<file path="src/rtl/gerador_varredura_if.sv">
// Bundle between the scan generator and its neighbours: scan enable, the six
// raw status flags, and the row/image/flag outputs consumed by the 7x5
// matrix display stage.
//
// Handshake: there is no valid/ready pair here. The master owns Enable and
// the *_in flags and may change them at any time. The slave (the scan
// generator) samples them on the rising clock edge. Every slave output is
// registered, so it holds for a whole clock cycle.
interface gerador_varredura_if;

   logic       Enable;
   logic       Critico_in;
   logic       Baixo_in;
   logic       Medio_in;
   logic       Alto_in;
   logic       Aspersao_in;
   logic       Gotejamento_in;

   logic [2:0] Clock_Linhas;
   logic       img_sel;
   logic       Critico;
   logic       Baixo;
   logic       Medio;
   logic       Alto;
   logic       Aspersao;
   logic       Gotejamento;
   logic       Frame_Fim;
   logic       Blank;

   // Sensor/control side: drives enable and the raw flags, observes the scan.
   modport master (
      output Enable,
      output Critico_in,
      output Baixo_in,
      output Medio_in,
      output Alto_in,
      output Aspersao_in,
      output Gotejamento_in,
      input  Clock_Linhas,
      input  img_sel,
      input  Critico,
      input  Baixo,
      input  Medio,
      input  Alto,
      input  Aspersao,
      input  Gotejamento,
      input  Frame_Fim,
      input  Blank
   );

   // Scan generator side.
   modport slave (
      input  Enable,
      input  Critico_in,
      input  Baixo_in,
      input  Medio_in,
      input  Alto_in,
      input  Aspersao_in,
      input  Gotejamento_in,
      output Clock_Linhas,
      output img_sel,
      output Critico,
      output Baixo,
      output Medio,
      output Alto,
      output Aspersao,
      output Gotejamento,
      output Frame_Fim,
      output Blank
   );

endinterface

</file>
<file path="src/rtl/gerador_varredura.sv">
// Row-scan and image-alternation generator for the 7x5 matrix display.
//
// A prescaler divides the board clock down to one "tick" per row period.
// The row index walks 0..6. One frame is one pass over all seven rows.
// When the row wraps from 6 to 0 (frame end), three things happen on the
// same edge:
//   - the six status flags are latched, so a frame never shows a torn image;
//   - Frame_Fim pulses for one cycle;
//   - the frame counter advances, and it toggles img_sel on its own wrap.
// Enable low freezes every counter and every latched output. Frame_Fim is
// then forced low. Scanning later resumes from the frozen prescaler value,
// so no tick is lost or repeated.
//
// Optional feature, macro ANTIFANTASMA_EN: when it is defined, Blank marks
// the last cycle of each row period. The downstream driver uses that cycle
// as dead-time against ghosting. When it is undefined, Blank is tied to 0.
module gerador_varredura #(
   parameter int unsigned DIV_LINHA      = 1000,
   parameter int unsigned FRAMES_POR_IMG = 50
) (
   input  logic          Clock,
   input  logic          Reset_n,
   gerador_varredura_if.slave bus
);

   // Terminal counts. Only equality compares are used, so the widths need
   // only cover the legal parameter ranges.
   localparam logic [19:0] PRE_MAX   = 20'(DIV_LINHA - 1);
   localparam logic [15:0] FRAME_MAX = 16'(FRAMES_POR_IMG - 1);
   localparam logic [2:0]  ROW_MAX   = 3'd6;

   logic [19:0] pre_cnt;
   logic [19:0] pre_next;
   logic [2:0]  row_cnt;
   logic [15:0] frame_cnt;
   logic        img_sel_q;
   logic        frame_fim_q;
   logic [5:0]  flags_q;
   logic [5:0]  flags_in;
   logic        tick;
   logic        frame_end;

   // One tick per row period, and only while scanning is enabled.
   assign tick      = bus.Enable && (pre_cnt == PRE_MAX);
   assign frame_end = tick && (row_cnt == ROW_MAX);

   // Raw flags packed MSB-first in the same order as the latched outputs.
   assign flags_in = {bus.Critico_in, bus.Baixo_in, bus.Medio_in,
                      bus.Alto_in, bus.Aspersao_in, bus.Gotejamento_in};

   // Next prescaler value: wrap on tick, count while enabled, else hold.
   always_comb begin
      pre_next = pre_cnt;
      if (tick) begin
         pre_next = '0;
      end else if (bus.Enable) begin
         pre_next = pre_cnt + 20'd1;
      end
   end

   // Prescaler register.
   always_ff @(posedge Clock or negedge Reset_n) begin
      if (!Reset_n) begin
         pre_cnt <= '0;
      end else begin
         pre_cnt <= pre_next;
      end
   end

   // Row index: advance on every tick, wrap 6 -> 0 so 7 is never produced.
   always_ff @(posedge Clock or negedge Reset_n) begin
      if (!Reset_n) begin
         row_cnt <= '0;
      end else if (tick) begin
         if (row_cnt == ROW_MAX) begin
            row_cnt <= '0;
         end else begin
            row_cnt <= row_cnt + 3'd1;
         end
      end
   end

   // Frame counter and image select: count frames, toggle img_sel on wrap.
   always_ff @(posedge Clock or negedge Reset_n) begin
      if (!Reset_n) begin
         frame_cnt <= '0;
         img_sel_q <= 1'b0;
      end else if (frame_end) begin
         if (frame_cnt == FRAME_MAX) begin
            frame_cnt <= '0;
            img_sel_q <= ~img_sel_q;
         end else begin
            frame_cnt <= frame_cnt + 16'd1;
         end
      end
   end

   // Frame-end pulse. It is low whenever Enable is low, because frame_end
   // requires a tick.
   always_ff @(posedge Clock or negedge Reset_n) begin
      if (!Reset_n) begin
         frame_fim_q <= 1'b0;
      end else begin
         frame_fim_q <= frame_end;
      end
   end

   // Latch the status flags once per frame, on the row wrap only.
   always_ff @(posedge Clock or negedge Reset_n) begin
      if (!Reset_n) begin
         flags_q <= '0;
      end else if (frame_end) begin
         flags_q <= flags_in;
      end
   end

`ifdef ANTIFANTASMA_EN
   logic blank_q;

   // Dead-time flag. It is high for the cycle in which the prescaler sits at
   // its terminal count. Registering from pre_next lines it up with that
   // cycle, so it falls exactly on the row-change edge. With DIV_LINHA = 1
   // the terminal count is 0, so the flag stays high while enabled.
   always_ff @(posedge Clock or negedge Reset_n) begin
      if (!Reset_n) begin
         blank_q <= 1'b0;
      end else begin
         blank_q <= bus.Enable && (pre_next == PRE_MAX);
      end
   end

   assign bus.Blank = blank_q;
`else
   assign bus.Blank = 1'b0;
`endif

   assign bus.Clock_Linhas = row_cnt;
   assign bus.img_sel      = img_sel_q;
   assign bus.Frame_Fim    = frame_fim_q;
   assign bus.Critico      = flags_q[5];
   assign bus.Baixo        = flags_q[4];
   assign bus.Medio        = flags_q[3];
   assign bus.Alto         = flags_q[2];
   assign bus.Aspersao     = flags_q[1];
   assign bus.Gotejamento  = flags_q[0];

endmodule

</file>
<file path="src/flat_wrapper.sv">
// flat-port wrapper written by rule: the top's interface ports become plain ports
module gerador_varredura_flat 
#(
   parameter int unsigned DIV_LINHA      = 1000,
   parameter int unsigned FRAMES_POR_IMG = 50
)
  (Clock, Reset_n, bus_Enable, bus_Critico_in, bus_Baixo_in, bus_Medio_in, bus_Alto_in, bus_Aspersao_in, bus_Gotejamento_in, bus_Clock_Linhas, bus_img_sel, bus_Critico, bus_Baixo, bus_Medio, bus_Alto, bus_Aspersao, bus_Gotejamento, bus_Frame_Fim, bus_Blank);
  gerador_varredura_if bus_i ();
  input  logic Clock;
  input  logic Reset_n;
  input wire logic [$bits(bus_i.Enable)-1:0] bus_Enable;
  input wire logic [$bits(bus_i.Critico_in)-1:0] bus_Critico_in;
  input wire logic [$bits(bus_i.Baixo_in)-1:0] bus_Baixo_in;
  input wire logic [$bits(bus_i.Medio_in)-1:0] bus_Medio_in;
  input wire logic [$bits(bus_i.Alto_in)-1:0] bus_Alto_in;
  input wire logic [$bits(bus_i.Aspersao_in)-1:0] bus_Aspersao_in;
  input wire logic [$bits(bus_i.Gotejamento_in)-1:0] bus_Gotejamento_in;
  output wire logic [$bits(bus_i.Clock_Linhas)-1:0] bus_Clock_Linhas;
  output wire logic [$bits(bus_i.img_sel)-1:0] bus_img_sel;
  output wire logic [$bits(bus_i.Critico)-1:0] bus_Critico;
  output wire logic [$bits(bus_i.Baixo)-1:0] bus_Baixo;
  output wire logic [$bits(bus_i.Medio)-1:0] bus_Medio;
  output wire logic [$bits(bus_i.Alto)-1:0] bus_Alto;
  output wire logic [$bits(bus_i.Aspersao)-1:0] bus_Aspersao;
  output wire logic [$bits(bus_i.Gotejamento)-1:0] bus_Gotejamento;
  output wire logic [$bits(bus_i.Frame_Fim)-1:0] bus_Frame_Fim;
  output wire logic [$bits(bus_i.Blank)-1:0] bus_Blank;
  assign bus_i.Enable = bus_Enable;
  assign bus_i.Critico_in = bus_Critico_in;
  assign bus_i.Baixo_in = bus_Baixo_in;
  assign bus_i.Medio_in = bus_Medio_in;
  assign bus_i.Alto_in = bus_Alto_in;
  assign bus_i.Aspersao_in = bus_Aspersao_in;
  assign bus_i.Gotejamento_in = bus_Gotejamento_in;
  assign bus_Clock_Linhas = bus_i.Clock_Linhas;
  assign bus_img_sel = bus_i.img_sel;
  assign bus_Critico = bus_i.Critico;
  assign bus_Baixo = bus_i.Baixo;
  assign bus_Medio = bus_i.Medio;
  assign bus_Alto = bus_i.Alto;
  assign bus_Aspersao = bus_i.Aspersao;
  assign bus_Gotejamento = bus_i.Gotejamento;
  assign bus_Frame_Fim = bus_i.Frame_Fim;
  assign bus_Blank = bus_i.Blank;
  gerador_varredura #(.DIV_LINHA(DIV_LINHA), .FRAMES_POR_IMG(FRAMES_POR_IMG)) u_core (.Clock(Clock), .Reset_n(Reset_n), .bus(bus_i));
endmodule
</file>
<file path="config.mk">
export PLATFORM = asap7
export DESIGN_NAME = gerador_varredura_flat
export DESIGN_NICKNAME = d
export VERILOG_FILES = /design/src/rtl/gerador_varredura_if.sv /design/src/rtl/gerador_varredura.sv /design/src/flat_wrapper.sv
export SDC_FILE = /design/constraint.sdc
export NUM_CORES = 1
export LEC_CHECK = 0
export BUFFER_PORTS_ARGS = -buffer_cell BUFx2_ASAP7_75t_R
export CORE_UTILIZATION = 59
export CORNER = WC
export CTS_CLUSTER_SIZE = 8
export DETAILED_ROUTE_END_ITERATION = 12
export PLACE_DENSITY = 0.81
export SETUP_SLACK_MARGIN = 50.0
export SYNTH_ARGS = -nofsm -noshare
export SYNTH_HDL_FRONTEND = slang
export SYNTH_SLANG_ARGS = --single-unit
</file>
<file path="constraint.sdc">
# times in ps, capacitances in fF
create_clock -name Clock -period 735 [get_ports Clock]
set_input_delay 36.75 -clock Clock [delete_from_list [all_inputs] [get_ports Clock]]
set_output_delay 36.75 -clock Clock [all_outputs]
set_load 0.5 [all_outputs]
</file>
Word level (Yosys, flattened, before mapping) --
Index checks and enable logic that the tools add are counted. Widths: inputs -> output; s select.
Operators by class: bitwise operators 1, equal/unequal tests 3, add/sub/neg operators 3, mux-type cells 4, reduce and logical (&&, ||, !) cells 4
Operators with widths (count):
- $mux 20 | 2
- $add 20x1->20 const B | 1
- $eq 20x10->1 const B | 1
- $add 16x1->16 const B | 1
- $eq 16x6->1 const B | 1
- $mux 16 | 1
- $add 3x1->3 const B | 1
- $eq 3x3->1 const B | 1
- $mux 3 | 1
- $logic_and 1x1->1 | 2
- $reduce_and 2->1 | 1
- $reduce_bool 2->1 | 1
- $not 1->1 | 1
Storage, ports and cells: logic and storage cells 21, input port bits 9, bits in registers 47

Longest topological paths before layout --
Gate-level depths: netlist (run 1).
word-level depth 4, mapped depth 7, mapped depth without buffers 5

Worst setup path before layout (run 1) --
Ideal clock, no wire load.
kind reg-to-reg, from register u_core.pre_cnt[6], to register u_core.frame_cnt[12], path buffers 1, cell stages (with the launch flop) 7, required time 700.7 ps, setup time 34.3 ps, clock period less this slack 551.3 ps, arrival time 517.0 ps, slack 183.7 ps, cells stage by stage DFFASRHQNx1 OR4x1 OR5x1 OR4x1 BUFx2 OR5x1 XOR2x2
On the way: cells in the longest elaborated chain, start to end 3
Ends and longest elaborated chain:
- start: declaration | line gerador_varredura.sv:32 | logic [19:0] pre_cnt;
- start signal: assignment | line gerador_varredura.sv:66 | pre_cnt <= pre_next;
- $eq 20x10->1 | line gerador_varredura.sv:44 | assign tick = bus.Enable && (pre_cnt == PRE_MAX);
- $logic_and 1x1->1 | line gerador_varredura.sv:44
- $logic_and 1x1->1 | line gerador_varredura.sv:45 | assign frame_end = tick && (row_cnt == ROW_MAX);
- end signal: assignment | line gerador_varredura.sv:93 | frame_cnt <= frame_cnt + 16'd1;
- end: declaration | line gerador_varredura.sv:35 | logic [15:0] frame_cnt;
No other way between the ends. A chain may end at the register's enable or synchronous reset.

Worst setup path in the final report (run 1) --
Ends and elaborated chain as after synthesis.

==> metrics.txt, run 1 <==
# TYPE chip_impl_metric gauge
chip_impl_info{name="yosys-top-cells-count",value="47 x DFFASRHQNx1_ASAP7_75t_R, 22 x XOR2x2_ASAP7_75t_R, 19 x OR4x1_ASAP7_75t_R"} 1
chip_impl_metric{name="rrSetupSlack",unit="ps"} 109
chip_impl_metric{name="critical_path_rt",unit="ps"} 793
chip_impl_metric{name="dr.first_iter.drc_count",unit=""} 44
chip_impl_metric{name="leakagePower",unit="nW"} 320
chip_impl_info{name="cts_tree",value="done"} 1
chip_impl_metric{name="synth_simple_gate_area_share",unit="%"} 21.4
chip_impl_info{name="run_status",value="finished, final reports clean"} 1
chip_impl_metric{name="final_setup_skew",unit="ps"} 10.1
chip_impl_metric{name="grt.overflow.total",unit=""} 0
chip_impl_info{name="netlist_top_cells_area",value="DFFASRHQNx1_ASAP7_75t_R 54%, XOR2x2_ASAP7_75t_R 11%, OR4x1_ASAP7_75t_R 5.9%, XNOR2x2_ASAP7_75t_R 3.9%, AND2x2_ASAP7_75t_R 3.7%"} 1
chip_impl_info{name="synth.most_common_cell",value="DFFASRHQNx1_ASAP7_75t_R"} 1
chip_impl_metric{name="fin_setup_tns",unit="ps"} 0
chip_impl_metric{name="post-route-period-util",unit="%"} 85.2
chip_impl_metric{name="synth_sequential_area_ratio",unit="%"} 54.0
chip_impl_metric{name="postRouteWirelength",unit="µm"} 488
chip_impl_metric{name="place_ws",unit="ps"} 124
chip_impl_metric{name="wire_length_of_the_first_global_routing_pass",unit="µm"} 849
chip_impl_metric{name="die_height",unit="µm"} 9.48
chip_impl_metric{name="p_sw_share",unit="%"} 30.0
chip_impl_metric{name="longest_clk_path_bufs",unit=""} 2
chip_impl_metric{name="io_buffer_count",unit=""} 19
chip_impl_info{name="cts_root_buffer",value="BUFx2_ASAP7_75t_R"} 1
chip_impl_metric{name="routed_wire_length_per_instance",unit="µm"} 1.47
chip_impl_metric{name="rr_worst_depth",unit=""} 5
chip_impl_info{name="min_delay_worst_type",value="in -> reg"} 1
chip_impl_metric{name="cap_violations",unit=""} 0
chip_impl_metric{name="vdd.ir_drop.worst",unit="V"} 0.000791
chip_impl_info{name="synth.largest_area_cell",value="DFFASRHQNx1_ASAP7_75t_R"} 1
chip_impl_info{name="worstSetupPathType",value="reg -> reg"} 1
chip_impl_metric{name="fraction_of_layout_instances_using_a_drive_strength_above_1",unit="%"} 33.2
chip_impl_metric{name="setup_viol",unit=""} 0
chip_impl_metric{name="area_of_the_core_region",unit="µm²"} 54.3
chip_impl_metric{name="vias",unit=""} 2014
chip_impl_metric{name="initial_core_util",unit="%"} 60.8
chip_impl_metric{name="synth.yosys.warnings",unit=""} 1
chip_impl_metric{name="power.internal",unit="µW"} 84.7
chip_impl_metric{name="post_synth_xor_area_fraction",unit="%"} 14.6
chip_impl_info{name="rr_startpoint",value="u_core.pre_cnt[6]"} 1
chip_impl_info{name="reg2reg_to",value="u_core.frame_cnt[12]"} 1
chip_impl_metric{name="power_density",unit="nW/µm²"} 3080
chip_impl_info{name="min_to",value="u_core.pre_cnt[0]"} 1
chip_impl_metric{name="avgSynthCellArea",unit="µm²"} 0.169
chip_impl_metric{name="post-route-util",unit="%"} 72.6
chip_impl_metric{name="synthAdderAreaFrac",unit="%"} 0
chip_impl_metric{name="worst_slew_pin_slew",unit="ps"} 234
chip_impl_metric{name="timing.hold.worst_path_depth",unit=""} 3
chip_impl_metric{name="cts.sink_count",unit=""} 47
chip_impl_metric{name="relSlewSlack",unit="%"} 26.8
chip_impl_metric{name="viasPerCell",unit=""} 6.08
chip_impl_metric{name="die_area",unit="µm²"} 89.9
chip_impl_metric{name="number_of_placement_rows",unit=""} 27
chip_impl_metric{name="power.share.sequential",unit="%"} 54.8
chip_impl_metric{name="final-hold-violation-count",unit=""} 0
chip_impl_metric{name="synth_seq_cells",unit=""} 47
chip_impl_metric{name="worst-path-max-fanout",unit=""} 20
chip_impl_metric{name="gr-usage-m2",unit="%"} 14.6
chip_impl_metric{name="proportion_of_register_bits_with_asynchronous_set_or_reset_after_synthesis",unit="%"} 100
chip_impl_metric{name="grt_util_m3",unit="%"} 17.0
chip_impl_metric{name="flow.area_growth_from_synthesis",unit="%"} 19.5
chip_impl_info{name="hp-start",value="bus_Enable"} 1
chip_impl_metric{name="die_w",unit="µm"} 9.48
chip_impl_info{name="timing.critical_path.to_type",value="flip-flop"} 1
chip_impl_metric{name="drc_errors",unit=""} 0
chip_impl_metric{name="cts_inserted_buffers",unit=""} 5
chip_impl_metric{name="final-max-slew-violation-count",unit=""} 0
chip_impl_metric{name="cts.reportedPaths.clkPinSlew",unit="ps"} 59
chip_impl_metric{name="dp_cells",unit=""} 307
chip_impl_info{name="unrepaired_setup_endpoints_after_global_routing",value="no"} 1
chip_impl_metric{name="pwr-share-clk",unit="%"} 26.3
chip_impl_metric{name="layout.cells.non_filler",unit=""} 331
chip_impl_metric{name="gp_routability_congestion",unit=""} 0.517
chip_impl_metric{name="floorplan.io_pins",unit=""} 21
chip_impl_metric{name="combinationalPowerShare",unit="%"} 18.8
chip_impl_metric{name="area_fraction_in_compound_gates_after_synthesis",unit="%"} 5.87
chip_impl_metric{name="h-tree-depth",unit=""} 2
chip_impl_metric{name="syn-cell-area",unit="µm²"} 33.0
chip_impl_metric{name="fin_nets",unit=""} 285
chip_impl_metric{name="postCtsResizedCells",unit=""} 0
chip_impl_info{name="synth_comb_area_leader",value="simple AND/OR/NAND/NOR gates"} 1
chip_impl_metric{name="grt_pass1_vias",unit=""} 1994
chip_impl_metric{name="antenna-diode-count",unit=""} 0
chip_impl_metric{name="yosys.area.top_type_share",unit="%"} 54.0
chip_impl_info{name="busiest_layer",value="M3"} 1
chip_impl_metric{name="yosys.cell_types.count",unit=""} 21
chip_impl_metric{name="drt.antenna.violating_nets",unit=""} 0
chip_impl_metric{name="grt_usage",unit="%"} 7.40
chip_impl_metric{name="clkLatencyLatePin",unit="ps"} 84
chip_impl_metric{name="syn-instance-count",unit=""} 195
chip_impl_metric{name="num-fill-cells",unit=""} 255
chip_impl_metric{name="maximum_number_of_pins_on_one_net_before_global_route_repair",unit=""} 33
chip_impl_metric{name="post-dp-hpwl",unit="µm"} 352
chip_impl_metric{name="crit_arrival",unit="ps"} 684
chip_impl_metric{name="grt_util_m4",unit="%"} 2.27
chip_impl_metric{name="final.setup.worst_slack",unit="ps"} 109
chip_impl_info{name="worstSetupStartpointType",value="flip-flop"} 1
chip_impl_metric{name="min_period",unit="ps"} 626
chip_impl_metric{name="clock.fmax",unit="GHz"} 1.60
chip_impl_info{name="synth_top_flop_cell",value="DFFASRHQNx1_ASAP7_75t_R"} 1
chip_impl_metric{name="drt_pass1_iterations",unit=""} 4
chip_impl_metric{name="p_sw",unit="µW"} 36.5
[per-layer routing]
metal,vias to the layer above,wire length (µm)
M5,0,10
M4,21,42
M1,775,-
M6,0,0
M7,-,0
M3,120,277
M2,1098,158
[cell families after synthesis]
kind of cell | after synthesis
xor gates and xnor gates | 30
buffers and inverters | 24
other | 2
and+or+nand+nor | 73
AOI/OAI and AO/OA | 19
DFF | 47
[per-stage QoR]
step	instance area [µm²]	total power [mW]	hold slack, ps
final	39.5	0.122	13.0
after floorplan	35.0	0.0851	8.50
after global routing	39.5	0.126	7.37
after CTS	39.5	0.122	10.4
after global placement	37.5	0.0889	55.7
after detailed placement	37.5	0.0897	55.4
[cell usage in the layout, fill, tap and decap left out, drive strengths merged, types with 5 or more instances in the layout]
cell type,synthesis,routed
AND4,5,5
TIEHI,1,47
OR3,13,13
OAI21,8,8
AND2,14,14
DFFASRHQN,47,47
BUF,8,43
AO21,8,8
OR4,19,19
XOR2,22,22
NOR2,7,7
OR5,6,6
INV,16,17
XNOR2,8,8
[worst max-delay path by stage]
stage                                  from                   end  slack (ps)  depth (start not counted)
after floorplan           u_core.pre_cnt[6]  u_core.frame_cnt[12]         184                          6
after CTS                 u_core.pre_cnt[6]  u_core.frame_cnt[15]         114                          5
after detailed placement  u_core.pre_cnt[6]  u_core.frame_cnt[15]         124                          5
after global placement    u_core.pre_cnt[6]  u_core.frame_cnt[15]         132                          5
final                     u_core.pre_cnt[6]  u_core.frame_cnt[12]         109                          5
after global routing      u_core.pre_cnt[6]  u_core.frame_cnt[15]          99                          5
[power by group through the flow]
stage / sequential [mW] / combinational, mW / clock, mW
4_1_cts: 0.0666 / 0.0228 / 0.0325
6_report: 0.0666 / 0.0229 / 0.0320
5_1_grt: 0.0672 / 0.0242 / 0.0341
3_5_place_dp: 0.0680 / 0.0216 / 0
2_1_floorplan: 0.0664 / 0.0187 / 0
3_3_place_gp: 0.0677 / 0.0212 / 0
[flip-flops by register name, indices dropped and copies added, names as in the netlist]
signal,cells
u_core.bus.Clock_Linhas,3
u_core.frame_cnt,16
u_core.flags_q,6
u_core.pre_cnt,20
u_core.bus.Frame_Fim,1
u_core.bus.img_sel,1
[repair_timing]
| item | CTS | global route |
|---|---|---|
| endpoints found under the hold margin | 22 | 0 |
| hold buffers | 16 | 0 |
| setup buffers | 0 | 0 |
[worst max-delay path, stage by stage (launching register included)]
cell and delay [ps]:
DFFASRHQNx1_ASAP7_75t_R 129, OR4x1_ASAP7_75t_R 85, OR5x1_ASAP7_75t_R 92, OR4x1_ASAP7_75t_R 144
OR5x1_ASAP7_75t_R 92, XOR2x2_ASAP7_75t_R 54
[layout make-up]
| cell class | count | area, µm² | share of cell area [%] |
|---|---|---|---|
| timing repair buffer | 36 | 2.62 | 6.65 |
| tie | 48 | 2.10 | 5.32 |
| tap | 54 | 1.57 | 3.99 |
| clock inverter | 1 | 0.0729 | 0.185 |
| inverter | 16 | 0.714 | 1.81 |
| multi-input combinational | 122 | 13.8 | 35.0 |
| clock buffer | 7 | 0.744 | 1.88 |
| sequential | 47 | 17.8 | 45.2 |
No activity file was read; power rests on OpenSTA's default activity.
==> run 2, diff against run 1 <==
--- a/config.mk
+++ b/config.mk
@@ -6,11 +6,13 @@
 export NUM_CORES = 1
 export LEC_CHECK = 0
 export BUFFER_PORTS_ARGS = -buffer_cell BUFx2_ASAP7_75t_R
-export CORE_UTILIZATION = 59
+export CELL_PAD_IN_SITES_DETAIL_PLACEMENT = 2
+export CELL_PAD_IN_SITES_GLOBAL_PLACEMENT = 2
+export CORE_UTILIZATION = 42
 export CORNER = WC
 export CTS_CLUSTER_SIZE = 8
 export DETAILED_ROUTE_END_ITERATION = 12
-export PLACE_DENSITY = 0.81
+export PLACE_DENSITY_LB_ADDON = 0.1
 export SETUP_SLACK_MARGIN = 50.0
 export SYNTH_ARGS = -nofsm -noshare
 export SYNTH_HDL_FRONTEND = slang
==> run 2 against run 1 <==
Die area rose by 31%; via count rose by 1.1%; worst hold slack improved by 1.9 ps; non-clock buffer count fell by 1; cell count rose by 2.1%; clock power fell by 27%; count of clock-buffer cells in the layout fell by 1; utilization fell by 21 points; routed wire length rose by 18%; maximum frequency fell by 0.16%; global-route usage fell by 1.1 points; combinational power rose by 2%; critical path type unchanged; largest cell class unchanged.
==> metrics.txt, run 2 (synthesized netlist as in run 1, its figures left out) <==
# TYPE chip_impl_metric gauge
chip_impl_metric{name="timing.hold.worst_path_depth",unit=""} 3
chip_impl_metric{name="layout.cell_area.non_filler",unit="µm²"} 39.3
chip_impl_metric{name="power.internal",unit="µW"} 77.2
chip_impl_metric{name="viasPerCell",unit=""} 6.03
chip_impl_metric{name="worst_hold_slack",unit="ps"} 14.9
chip_impl_metric{name="crit_arrival",unit="ps"} 682
chip_impl_metric{name="p_sw",unit="µW"} 36.0
chip_impl_metric{name="cts_inserted_buffers",unit=""} 5
chip_impl_metric{name="h-tree-depth",unit=""} 2
chip_impl_metric{name="clkLatencyLatePin",unit="ps"} 81
chip_impl_metric{name="combinationalPowerShare",unit="%"} 20.5
chip_impl_metric{name="fraction_of_layout_instances_using_a_drive_strength_above_1",unit="%"} 32.5
chip_impl_metric{name="min_period",unit="ps"} 627
chip_impl_info{name="min_to",value="u_core.pre_cnt[0]"} 1
chip_impl_metric{name="fin_nets",unit=""} 284
chip_impl_metric{name="power.share.sequential",unit="%"} 58.8
chip_impl_info{name="hp-start",value="bus_Enable"} 1
chip_impl_metric{name="placed_cell_area",unit="µm²"} 37.8
chip_impl_info{name="most_used_cells_in_the_layout_excluding_fill_and_tap_cells",value="47 x DFFASRHQNx1_ASAP7_75t_R, 47 x TIEHIx1_ASAP7_75t_R, 41 x BUFx2_ASAP7_75t_R"} 1
chip_impl_metric{name="relSlewSlack",unit="%"} 26.7
chip_impl_info{name="worstSetupPathType",value="reg -> reg"} 1
chip_impl_metric{name="initial_core_util",unit="%"} 43.4
chip_impl_info{name="reg2reg_to",value="u_core.frame_cnt[12]"} 1
chip_impl_info{name="cts_tree",value="done"} 1
chip_impl_metric{name="final_setup_skew",unit="ps"} 8.48
chip_impl_metric{name="die_height",unit="µm"} 10.9
chip_impl_metric{name="place_ws",unit="ps"} 122
chip_impl_info{name="unrepaired_setup_endpoints_after_global_routing",value="no"} 1
chip_impl_metric{name="longest_clk_path_bufs",unit=""} 2
chip_impl_metric{name="cts.reportedPaths.clkPinSlew",unit="ps"} 59
chip_impl_metric{name="maximum_number_of_pins_on_one_net_before_global_route_repair",unit=""} 25
chip_impl_metric{name="number_of_placement_rows",unit=""} 32
chip_impl_metric{name="vdd.ir_drop.worst",unit="V"} 0.000886
chip_impl_metric{name="die_area",unit="µm²"} 118
chip_impl_metric{name="worst-path-max-fanout",unit=""} 20
chip_impl_metric{name="postRouteWirelength",unit="µm"} 577
chip_impl_metric{name="drt.antenna.violating_nets",unit=""} 0
chip_impl_metric{name="m3_length",unit="µm"} 329
chip_impl_metric{name="fin_setup_tns",unit="ps"} 0
chip_impl_info{name="worstSetupStartpointType",value="flip-flop"} 1
chip_impl_metric{name="p_sw_share",unit="%"} 31.7
chip_impl_metric{name="critical_path_rt",unit="ps"} 790
chip_impl_metric{name="worst_slew_pin_slew",unit="ps"} 235
chip_impl_metric{name="cts.sink_count",unit=""} 47
chip_impl_metric{name="routed_wire_length_per_instance",unit="µm"} 1.71
chip_impl_metric{name="grt_pass1_vias",unit=""} 2007
chip_impl_metric{name="leakagePower",unit="nW"} 312
chip_impl_metric{name="floorplan.io_pins",unit=""} 21
chip_impl_metric{name="final-max-slew-violation-count",unit=""} 0
chip_impl_info{name="top_layer_used",value="M5"} 1
chip_impl_metric{name="setup_viol",unit=""} 0
chip_impl_metric{name="io_buffer_count",unit=""} 19
chip_impl_metric{name="drt_pass1_iterations",unit=""} 3
chip_impl_metric{name="post-route-period-util",unit="%"} 85.3
chip_impl_metric{name="m4WireLength",unit="µm"} 19
chip_impl_metric{name="post-dp-hpwl",unit="µm"} 402
chip_impl_metric{name="num-fill-cells",unit=""} 491
chip_impl_info{name="min_delay_worst_type",value="in -> reg"} 1
chip_impl_metric{name="clock.fmax",unit="GHz"} 1.60
chip_impl_metric{name="die_w",unit="µm"} 10.9
chip_impl_metric{name="postCtsResizedCells",unit=""} 0
chip_impl_metric{name="largest_reg_flops",unit=""} 20
chip_impl_metric{name="flow.area_growth_from_synthesis",unit="%"} 19.0
chip_impl_metric{name="vias",unit=""} 2037
chip_impl_metric{name="power_density",unit="nW/µm²"} 2890
chip_impl_info{name="rr_startpoint",value="u_core.pre_cnt[6]"} 1
chip_impl_metric{name="final-hold-violation-count",unit=""} 0
chip_impl_metric{name="cap_violations",unit=""} 0
chip_impl_metric{name="dr.first_iter.drc_count",unit=""} 64
chip_impl_metric{name="routedLengthm2",unit="µm"} 209
chip_impl_info{name="run_status",value="finished, final reports clean"} 1
chip_impl_metric{name="rrSetupSlack",unit="ps"} 108
chip_impl_metric{name="antenna-diode-count",unit=""} 0
chip_impl_info{name="timing.critical_path.to_type",value="flip-flop"} 1
chip_impl_metric{name="drc_errors",unit=""} 0
chip_impl_metric{name="area_of_the_core_region",unit="µm²"} 76.0
chip_impl_metric{name="grt_usage",unit="%"} 6.31
chip_impl_metric{name="ctsHoldBuffers",unit=""} 10
chip_impl_metric{name="grt.overflow.total",unit=""} 0
chip_impl_metric{name="gp_routability_congestion",unit=""} 0.496
chip_impl_info{name="largest_registers",value="u_core.pre_cnt (20), u_core.frame_cnt (16), u_core.flags_q (6)"} 1
chip_impl_metric{name="wire_length_of_the_first_global_routing_pass",unit="µm"} 956
chip_impl_info{name="cts_root_buffer",value="BUFx2_ASAP7_75t_R"} 1
chip_impl_metric{name="post-cts-setup-buffers",unit=""} 0
chip_impl_info{name="largest_register",value="u_core.pre_cnt"} 1
chip_impl_metric{name="rr_worst_depth",unit=""} 5
chip_impl_metric{name="final.setup.worst_slack",unit="ps"} 108
chip_impl_metric{name="pwr-share-clk",unit="%"} 20.7
chip_impl_metric{name="totalPowerFinal",unit="µW"} 113
==> run 2: critical path, stage by stage (launching register included) <==
cell and delay [ps]:
DFFASRHQNx1_ASAP7_75t_R 128, OR4x1_ASAP7_75t_R 85, OR5x1_ASAP7_75t_R 93, OR4x1_ASAP7_75t_R 144, OR5x1_ASAP7_75t_R 92, XOR2x2_ASAP7_75t_R 54
==> run 2: metrics by stage <==
step / cells / utilization (%)
after floorplan: 241 / -
after global placement: 317 / 49.7
after detailed placement: 317 / 49.7
after CTS: 333 / 51.2
after global routing: 338 / 51.7
final: 338 / 51.7
==> run 2: final cells by class <==
| cell class | count | area, µm² | share of cell area (%) |
|---|---|---|---|
| inverter | 16 | 0.714 | 1.82 |
| tie | 48 | 2.10 | 5.34 |
| sequential | 47 | 17.8 | 45.3 |
| clock buffer | 6 | 0.437 | 1.11 |
| multi-input combinational | 122 | 13.8 | 35.1 |
| timing repair buffer | 35 | 2.55 | 6.49 |
| tap | 64 | 1.87 | 4.75 |
==> run 2: metal layers <==
layer / vias to the layer above / global-route usage, %
M5: 0 / 2.08
M4: 22 / 1.57
M7: - / 0
M1: 771 / -
M2: 1195 / 12.4
M6: 0 / 0
M3: 49 / 14.4
==> run 2: worst max-delay path by stage <==
stage / from / endpoint / slack, ps
2_1_floorplan: u_core.pre_cnt[6] / u_core.frame_cnt[12] / 184
3_3_place_gp: u_core.pre_cnt[6] / u_core.frame_cnt[15] / 128
3_5_place_dp: u_core.pre_cnt[6] / u_core.frame_cnt[12] / 122
4_1_cts: u_core.pre_cnt[6] / u_core.frame_cnt[15] / 109
5_1_grt: u_core.pre_cnt[6] / u_core.frame_cnt[15] / 93
6_report: u_core.pre_cnt[6] / u_core.frame_cnt[12] / 108
==> run 2: power groups by stage <==
stage                     sequential, mW  clock [mW]  combinational, mW
after floorplan                   0.0664           0             0.0187
after global placement            0.0680           0             0.0214
after detailed placement          0.0684           0             0.0219
after CTS                         0.0669      0.0239             0.0229
after global routing              0.0678      0.0254             0.0247
final                             0.0667      0.0235             0.0233
==> run 3, diff against run 2 <==
--- a/config.mk
+++ b/config.mk
@@ -5,6 +5,7 @@
 export SDC_FILE = /design/constraint.sdc
 export NUM_CORES = 1
 export LEC_CHECK = 0
+export ABC_AREA = 1
 export BUFFER_PORTS_ARGS = -buffer_cell BUFx2_ASAP7_75t_R
 export CELL_PAD_IN_SITES_DETAIL_PLACEMENT = 2
 export CELL_PAD_IN_SITES_GLOBAL_PLACEMENT = 2
==> run 3 against run 2 <==
Flip-flop and latch count unchanged; clock skew decreased by 2.9 ps; critical endpoint is now u_core.frame_cnt[5]; cell count increased by 45%; routed wire length increased by 58%; non-clock buffer count decreased by 7; sequential power increased by 2%; largest cell class is now multi-input combinational cells; maximum frequency increased by 44%; highest routed layer unchanged; total power increased by 32%; die area increased by 36%; first-iteration DRC count decreased by 27%; area after synthesis increased by 45%.
==> metrics.txt, run 3 <==
# TYPE chip_impl_metric gauge
chip_impl_metric{name="fin_nets",unit=""} 419
chip_impl_info{name="crit_chain",value="INVx1, NOR3x1, NAND2x1, NOR2x1, NAND3x2, AOI21x1, NOR2x2"} 1
chip_impl_metric{name="yosys.area.top_type_share",unit="%"} 37.2
chip_impl_metric{name="die_area",unit="µm²"} 161
chip_impl_metric{name="grt_pass1_vias",unit=""} 2991
chip_impl_info{name="worst_path_dominant_cell_family",value="simple AND/OR/NAND/NOR gates"} 1
chip_impl_metric{name="area_of_the_core_region",unit="µm²"} 112
chip_impl_metric{name="worst-path-max-fanout",unit=""} 15
chip_impl_metric{name="cts.reportedPaths.clkPinSlew",unit="ps"} 42
chip_impl_info{name="largest_register",value="u_core.pre_cnt"} 1
chip_impl_metric{name="worst_slew_pin_slew",unit="ps"} 188
chip_impl_info{name="largest_registers",value="u_core.pre_cnt (20), u_core.frame_cnt (16), u_core.flags_q (6)"} 1
chip_impl_metric{name="cap_violations",unit=""} 0
chip_impl_metric{name="io_buffer_count",unit=""} 19
chip_impl_metric{name="h-tree-depth",unit=""} 2
chip_impl_info{name="worstSetupPathType",value="reg -> reg"} 1
chip_impl_metric{name="min_period",unit="ps"} 436
chip_impl_metric{name="synth.yosys.warnings",unit=""} 1
chip_impl_info{name="cts_tree",value="done"} 1
chip_impl_metric{name="final_setup_skew",unit="ps"} 5.61
chip_impl_metric{name="largest_reg_flops",unit=""} 20
chip_impl_metric{name="die_w",unit="µm"} 12.7
chip_impl_metric{name="final-max-slew-violation-count",unit=""} 0
chip_impl_metric{name="slowest_delay",unit="ps"} 134
chip_impl_metric{name="synth_seq_cells",unit=""} 47
chip_impl_metric{name="vdd.ir_drop.worst",unit="V"} 0.00111
chip_impl_metric{name="clkLatencyLatePin",unit="ps"} 83
chip_impl_metric{name="routed_wire_length_per_instance",unit="µm"} 1.86
chip_impl_metric{name="dr.first_iter.drc_count",unit=""} 47
chip_impl_info{name="timing.critical_path.slowest_stage_cell",value="DFFASRHQNx1_ASAP7_75t_R"} 1
chip_impl_metric{name="placed_cell_area",unit="µm²"} 51.9
chip_impl_metric{name="initial_core_util",unit="%"} 42.8
chip_impl_metric{name="final-hold-violation-count",unit=""} 0
chip_impl_info{name="cts_root_buffer",value="BUFx4_ASAP7_75t_R"} 1
chip_impl_metric{name="drc_errors",unit=""} 0
chip_impl_metric{name="proportion_of_register_bits_with_asynchronous_set_or_reset_after_synthesis",unit="%"} 100
chip_impl_metric{name="post-dp-hpwl",unit="µm"} 705
chip_impl_metric{name="avgSynthCellArea",unit="µm²"} 0.140
chip_impl_metric{name="clock.fmax",unit="GHz"} 2.29
chip_impl_metric{name="crit_arrival",unit="ps"} 495
chip_impl_metric{name="critical_path.n_buffers_inverters",unit=""} 1
chip_impl_metric{name="critical_path_rt",unit="ps"} 794
chip_impl_metric{name="fin_setup_tns",unit="ps"} 0
chip_impl_info{name="synth.largest_area_cell",value="DFFASRHQNx1_ASAP7_75t_R"} 1
chip_impl_info{name="unrepaired_setup_endpoints_after_global_routing",value="no"} 1
chip_impl_info{name="most_used_cells_in_the_layout_excluding_fill_and_tap_cells",value="48 x INVx1_ASAP7_75t_R, 47 x DFFASRHQNx1_ASAP7_75t_R, 47 x TIEHIx1_ASAP7_75t_R"} 1
chip_impl_metric{name="power_density",unit="nW/µm²"} 2800
chip_impl_metric{name="cts.sink_count",unit=""} 47
chip_impl_metric{name="grt.overflow.total",unit=""} 0
chip_impl_info{name="synth_top_flop_cell",value="DFFASRHQNx1_ASAP7_75t_R"} 1
chip_impl_metric{name="drt.antenna.violating_nets",unit=""} 0
chip_impl_metric{name="gp_routability_congestion",unit=""} 0.507
chip_impl_info{name="synth.most_common_cell",value="INVx1_ASAP7_75t_R"} 1
chip_impl_metric{name="flow.area_growth_from_synthesis",unit="%"} 11.6
chip_impl_metric{name="setup_viol",unit=""} 0
chip_impl_metric{name="number_of_placement_rows",unit=""} 39
chip_impl_metric{name="antenna-diode-count",unit=""} 0
chip_impl_metric{name="fraction_of_layout_instances_using_a_drive_strength_above_1",unit="%"} 25.3
chip_impl_metric{name="layout.cell_area.non_filler",unit="µm²"} 53.5
chip_impl_metric{name="post-route-period-util",unit="%"} 59.4
chip_impl_metric{name="syn-instance-count",unit=""} 341
chip_impl_info{name="min_delay_worst_type",value="in -> reg"} 1
chip_impl_metric{name="totalPowerFinal",unit="µW"} 150
chip_impl_metric{name="maximum_number_of_pins_on_one_net_before_global_route_repair",unit=""} 28
chip_impl_metric{name="wire_length_of_the_first_global_routing_pass",unit="µm"} 1510
chip_impl_metric{name="cts_inserted_buffers",unit=""} 5
chip_impl_metric{name="floorplan.io_pins",unit=""} 21
chip_impl_info{name="netlist_top_cells_area",value="DFFASRHQNx1_ASAP7_75t_R 37%, OAI21x1_ASAP7_75t_R 8.3%, XOR2x2_ASAP7_75t_R 8.0%, NAND2x1_ASAP7_75t_R 7.9%, NOR2x1_ASAP7_75t_R 6.6%"} 1
chip_impl_metric{name="yosys.cell_types.count",unit=""} 34
chip_impl_metric{name="postRouteWirelength",unit="µm"} 909
chip_impl_info{name="yosys-top-cells-count",value="48 x INVx1_ASAP7_75t_R, 47 x DFFASRHQNx1_ASAP7_75t_R, 43 x NAND2x1_ASAP7_75t_R"} 1
chip_impl_metric{name="grt_usage",unit="%"} 7.30
chip_impl_metric{name="synth_sequential_area_ratio",unit="%"} 37.2
chip_impl_info{name="timing.critical_path.to_type",value="flip-flop"} 1
chip_impl_metric{name="layout.cells.non_filler",unit=""} 489
chip_impl_metric{name="viasPerCell",unit=""} 6.03
chip_impl_info{name="layout.cells.most_common",value="INVx1_ASAP7_75t_R"} 1
chip_impl_metric{name="drt_pass1_iterations",unit=""} 2
chip_impl_metric{name="longest_clk_path_bufs",unit=""} 2
chip_impl_metric{name="leakagePower",unit="nW"} 560
chip_impl_metric{name="die_height",unit="µm"} 12.7
chip_impl_metric{name="dp_cells",unit=""} 473
chip_impl_info{name="worstSetupStartpointType",value="flip-flop"} 1
chip_impl_info{name="run_status",value="finished, final reports clean"} 1
chip_impl_metric{name="relSlewSlack",unit="%"} 41.3
chip_impl_metric{name="vias",unit=""} 2947
chip_impl_metric{name="syn-cell-area",unit="µm²"} 47.9
==> run 3: changes by cell type in the layout (fill, tap and decap cells not counted), moves of 13 or more <==
cell	before	now
AND3x1_ASAP7_75t_R	3	19
BUFx2_ASAP7_75t_R	41	28
INVx1_ASAP7_75t_R	15	48
NAND2x1_ASAP7_75t_R	4	43
NOR2x1_ASAP7_75t_R	7	36
OAI21x1_ASAP7_75t_R	8	34
OR4x1_ASAP7_75t_R	19	2
==> run 3: tightest hold or removal path, cell delays in order <==
cell,delay (ps)
BUFx2_ASAP7_75t_R,23
BUFx2_ASAP7_75t_R,26
OA21x2_ASAP7_75t_R,34
==> run 3: timing repair <==
item                      in CTS  in global routing
hold buffers                   8                  0
setup buffers                  0                  0
hold endpoints to repair      26                  0
resized for setup              0                  0
==> run 3: power by group <==
| part | switching, mW | internal, mW | total [mW] |
|---|---|---|---|
| Combinational | 0.0250 | 0.0189 | 0.0444 |
| Sequential | 0.0130 | 0.0548 | 0.0679 |
| Clock | 0.0195 | 0.0181 | 0.0377 |
==> run 3: kinds of logic after synthesis <==
| family | after synthesis | share of synthesized area (%) |
|---|---|---|
| simple gates | 149 | 32.2 |
| buf+inv | 63 | 8.40 |
| compound gates | 53 | 12.9 |
| flops | 47 | 37.2 |
| xor+xnor | 27 | 9.04 |
| other cells | 2 | 0.183 |
==> run 3: final timing paths <==
path	startpoint	to	slack, ps	depth (start not counted)
min in group asynchronous	Reset_n	u_core.frame_cnt[13]	17	3
max in group asynchronous	Reset_n	u_core.pre_cnt[2]	654	3
worst min-delay path	bus_Aspersao_in	u_core.flags_q[1]	6	3
worst max register to register	u_core.pre_cnt[10]	u_core.frame_cnt[5]	299	7
worst min register to register	u_core.flags_q[1]	u_core.flags_q[1]	104	2
worst max-delay path	u_core.pre_cnt[10]	u_core.frame_cnt[5]	299	7
==> run 3: layout make-up <==
class,count,area [µm²]
fillers,759,58.6
multi-input cells,229,26.0
clock buffers,7,0.889
well taps,78,2.27
flip-flops and latches,47,17.8
repair buffers,28,2.04
inverters,51,2.29
clock inverters,1,0.0729
tie cells,48,2.10
==> run 3: per-stage QoR <==
step / util (%) / worst slack, ps / hold slack [ps]
5_1_grt: 47.7 / 279 / 1.16
4_1_cts: 47.7 / 299 / 4.63
2_1_floorplan: - / 343 / 8.50
3_3_place_gp: 46.3 / 307 / 69.1
6_report: 47.7 / 299 / 6.39
3_5_place_dp: 46.3 / 301 / 70.9
==> run 3: per-layer routing <==
layer / global-route usage (%) / routed length (µm)
M6: 0 / 0
M2: 15.6 / 356
M5: 1.75 / 22
M3: 16.5 / 506
M4: 1.33 / 24
M7: 0 / 0
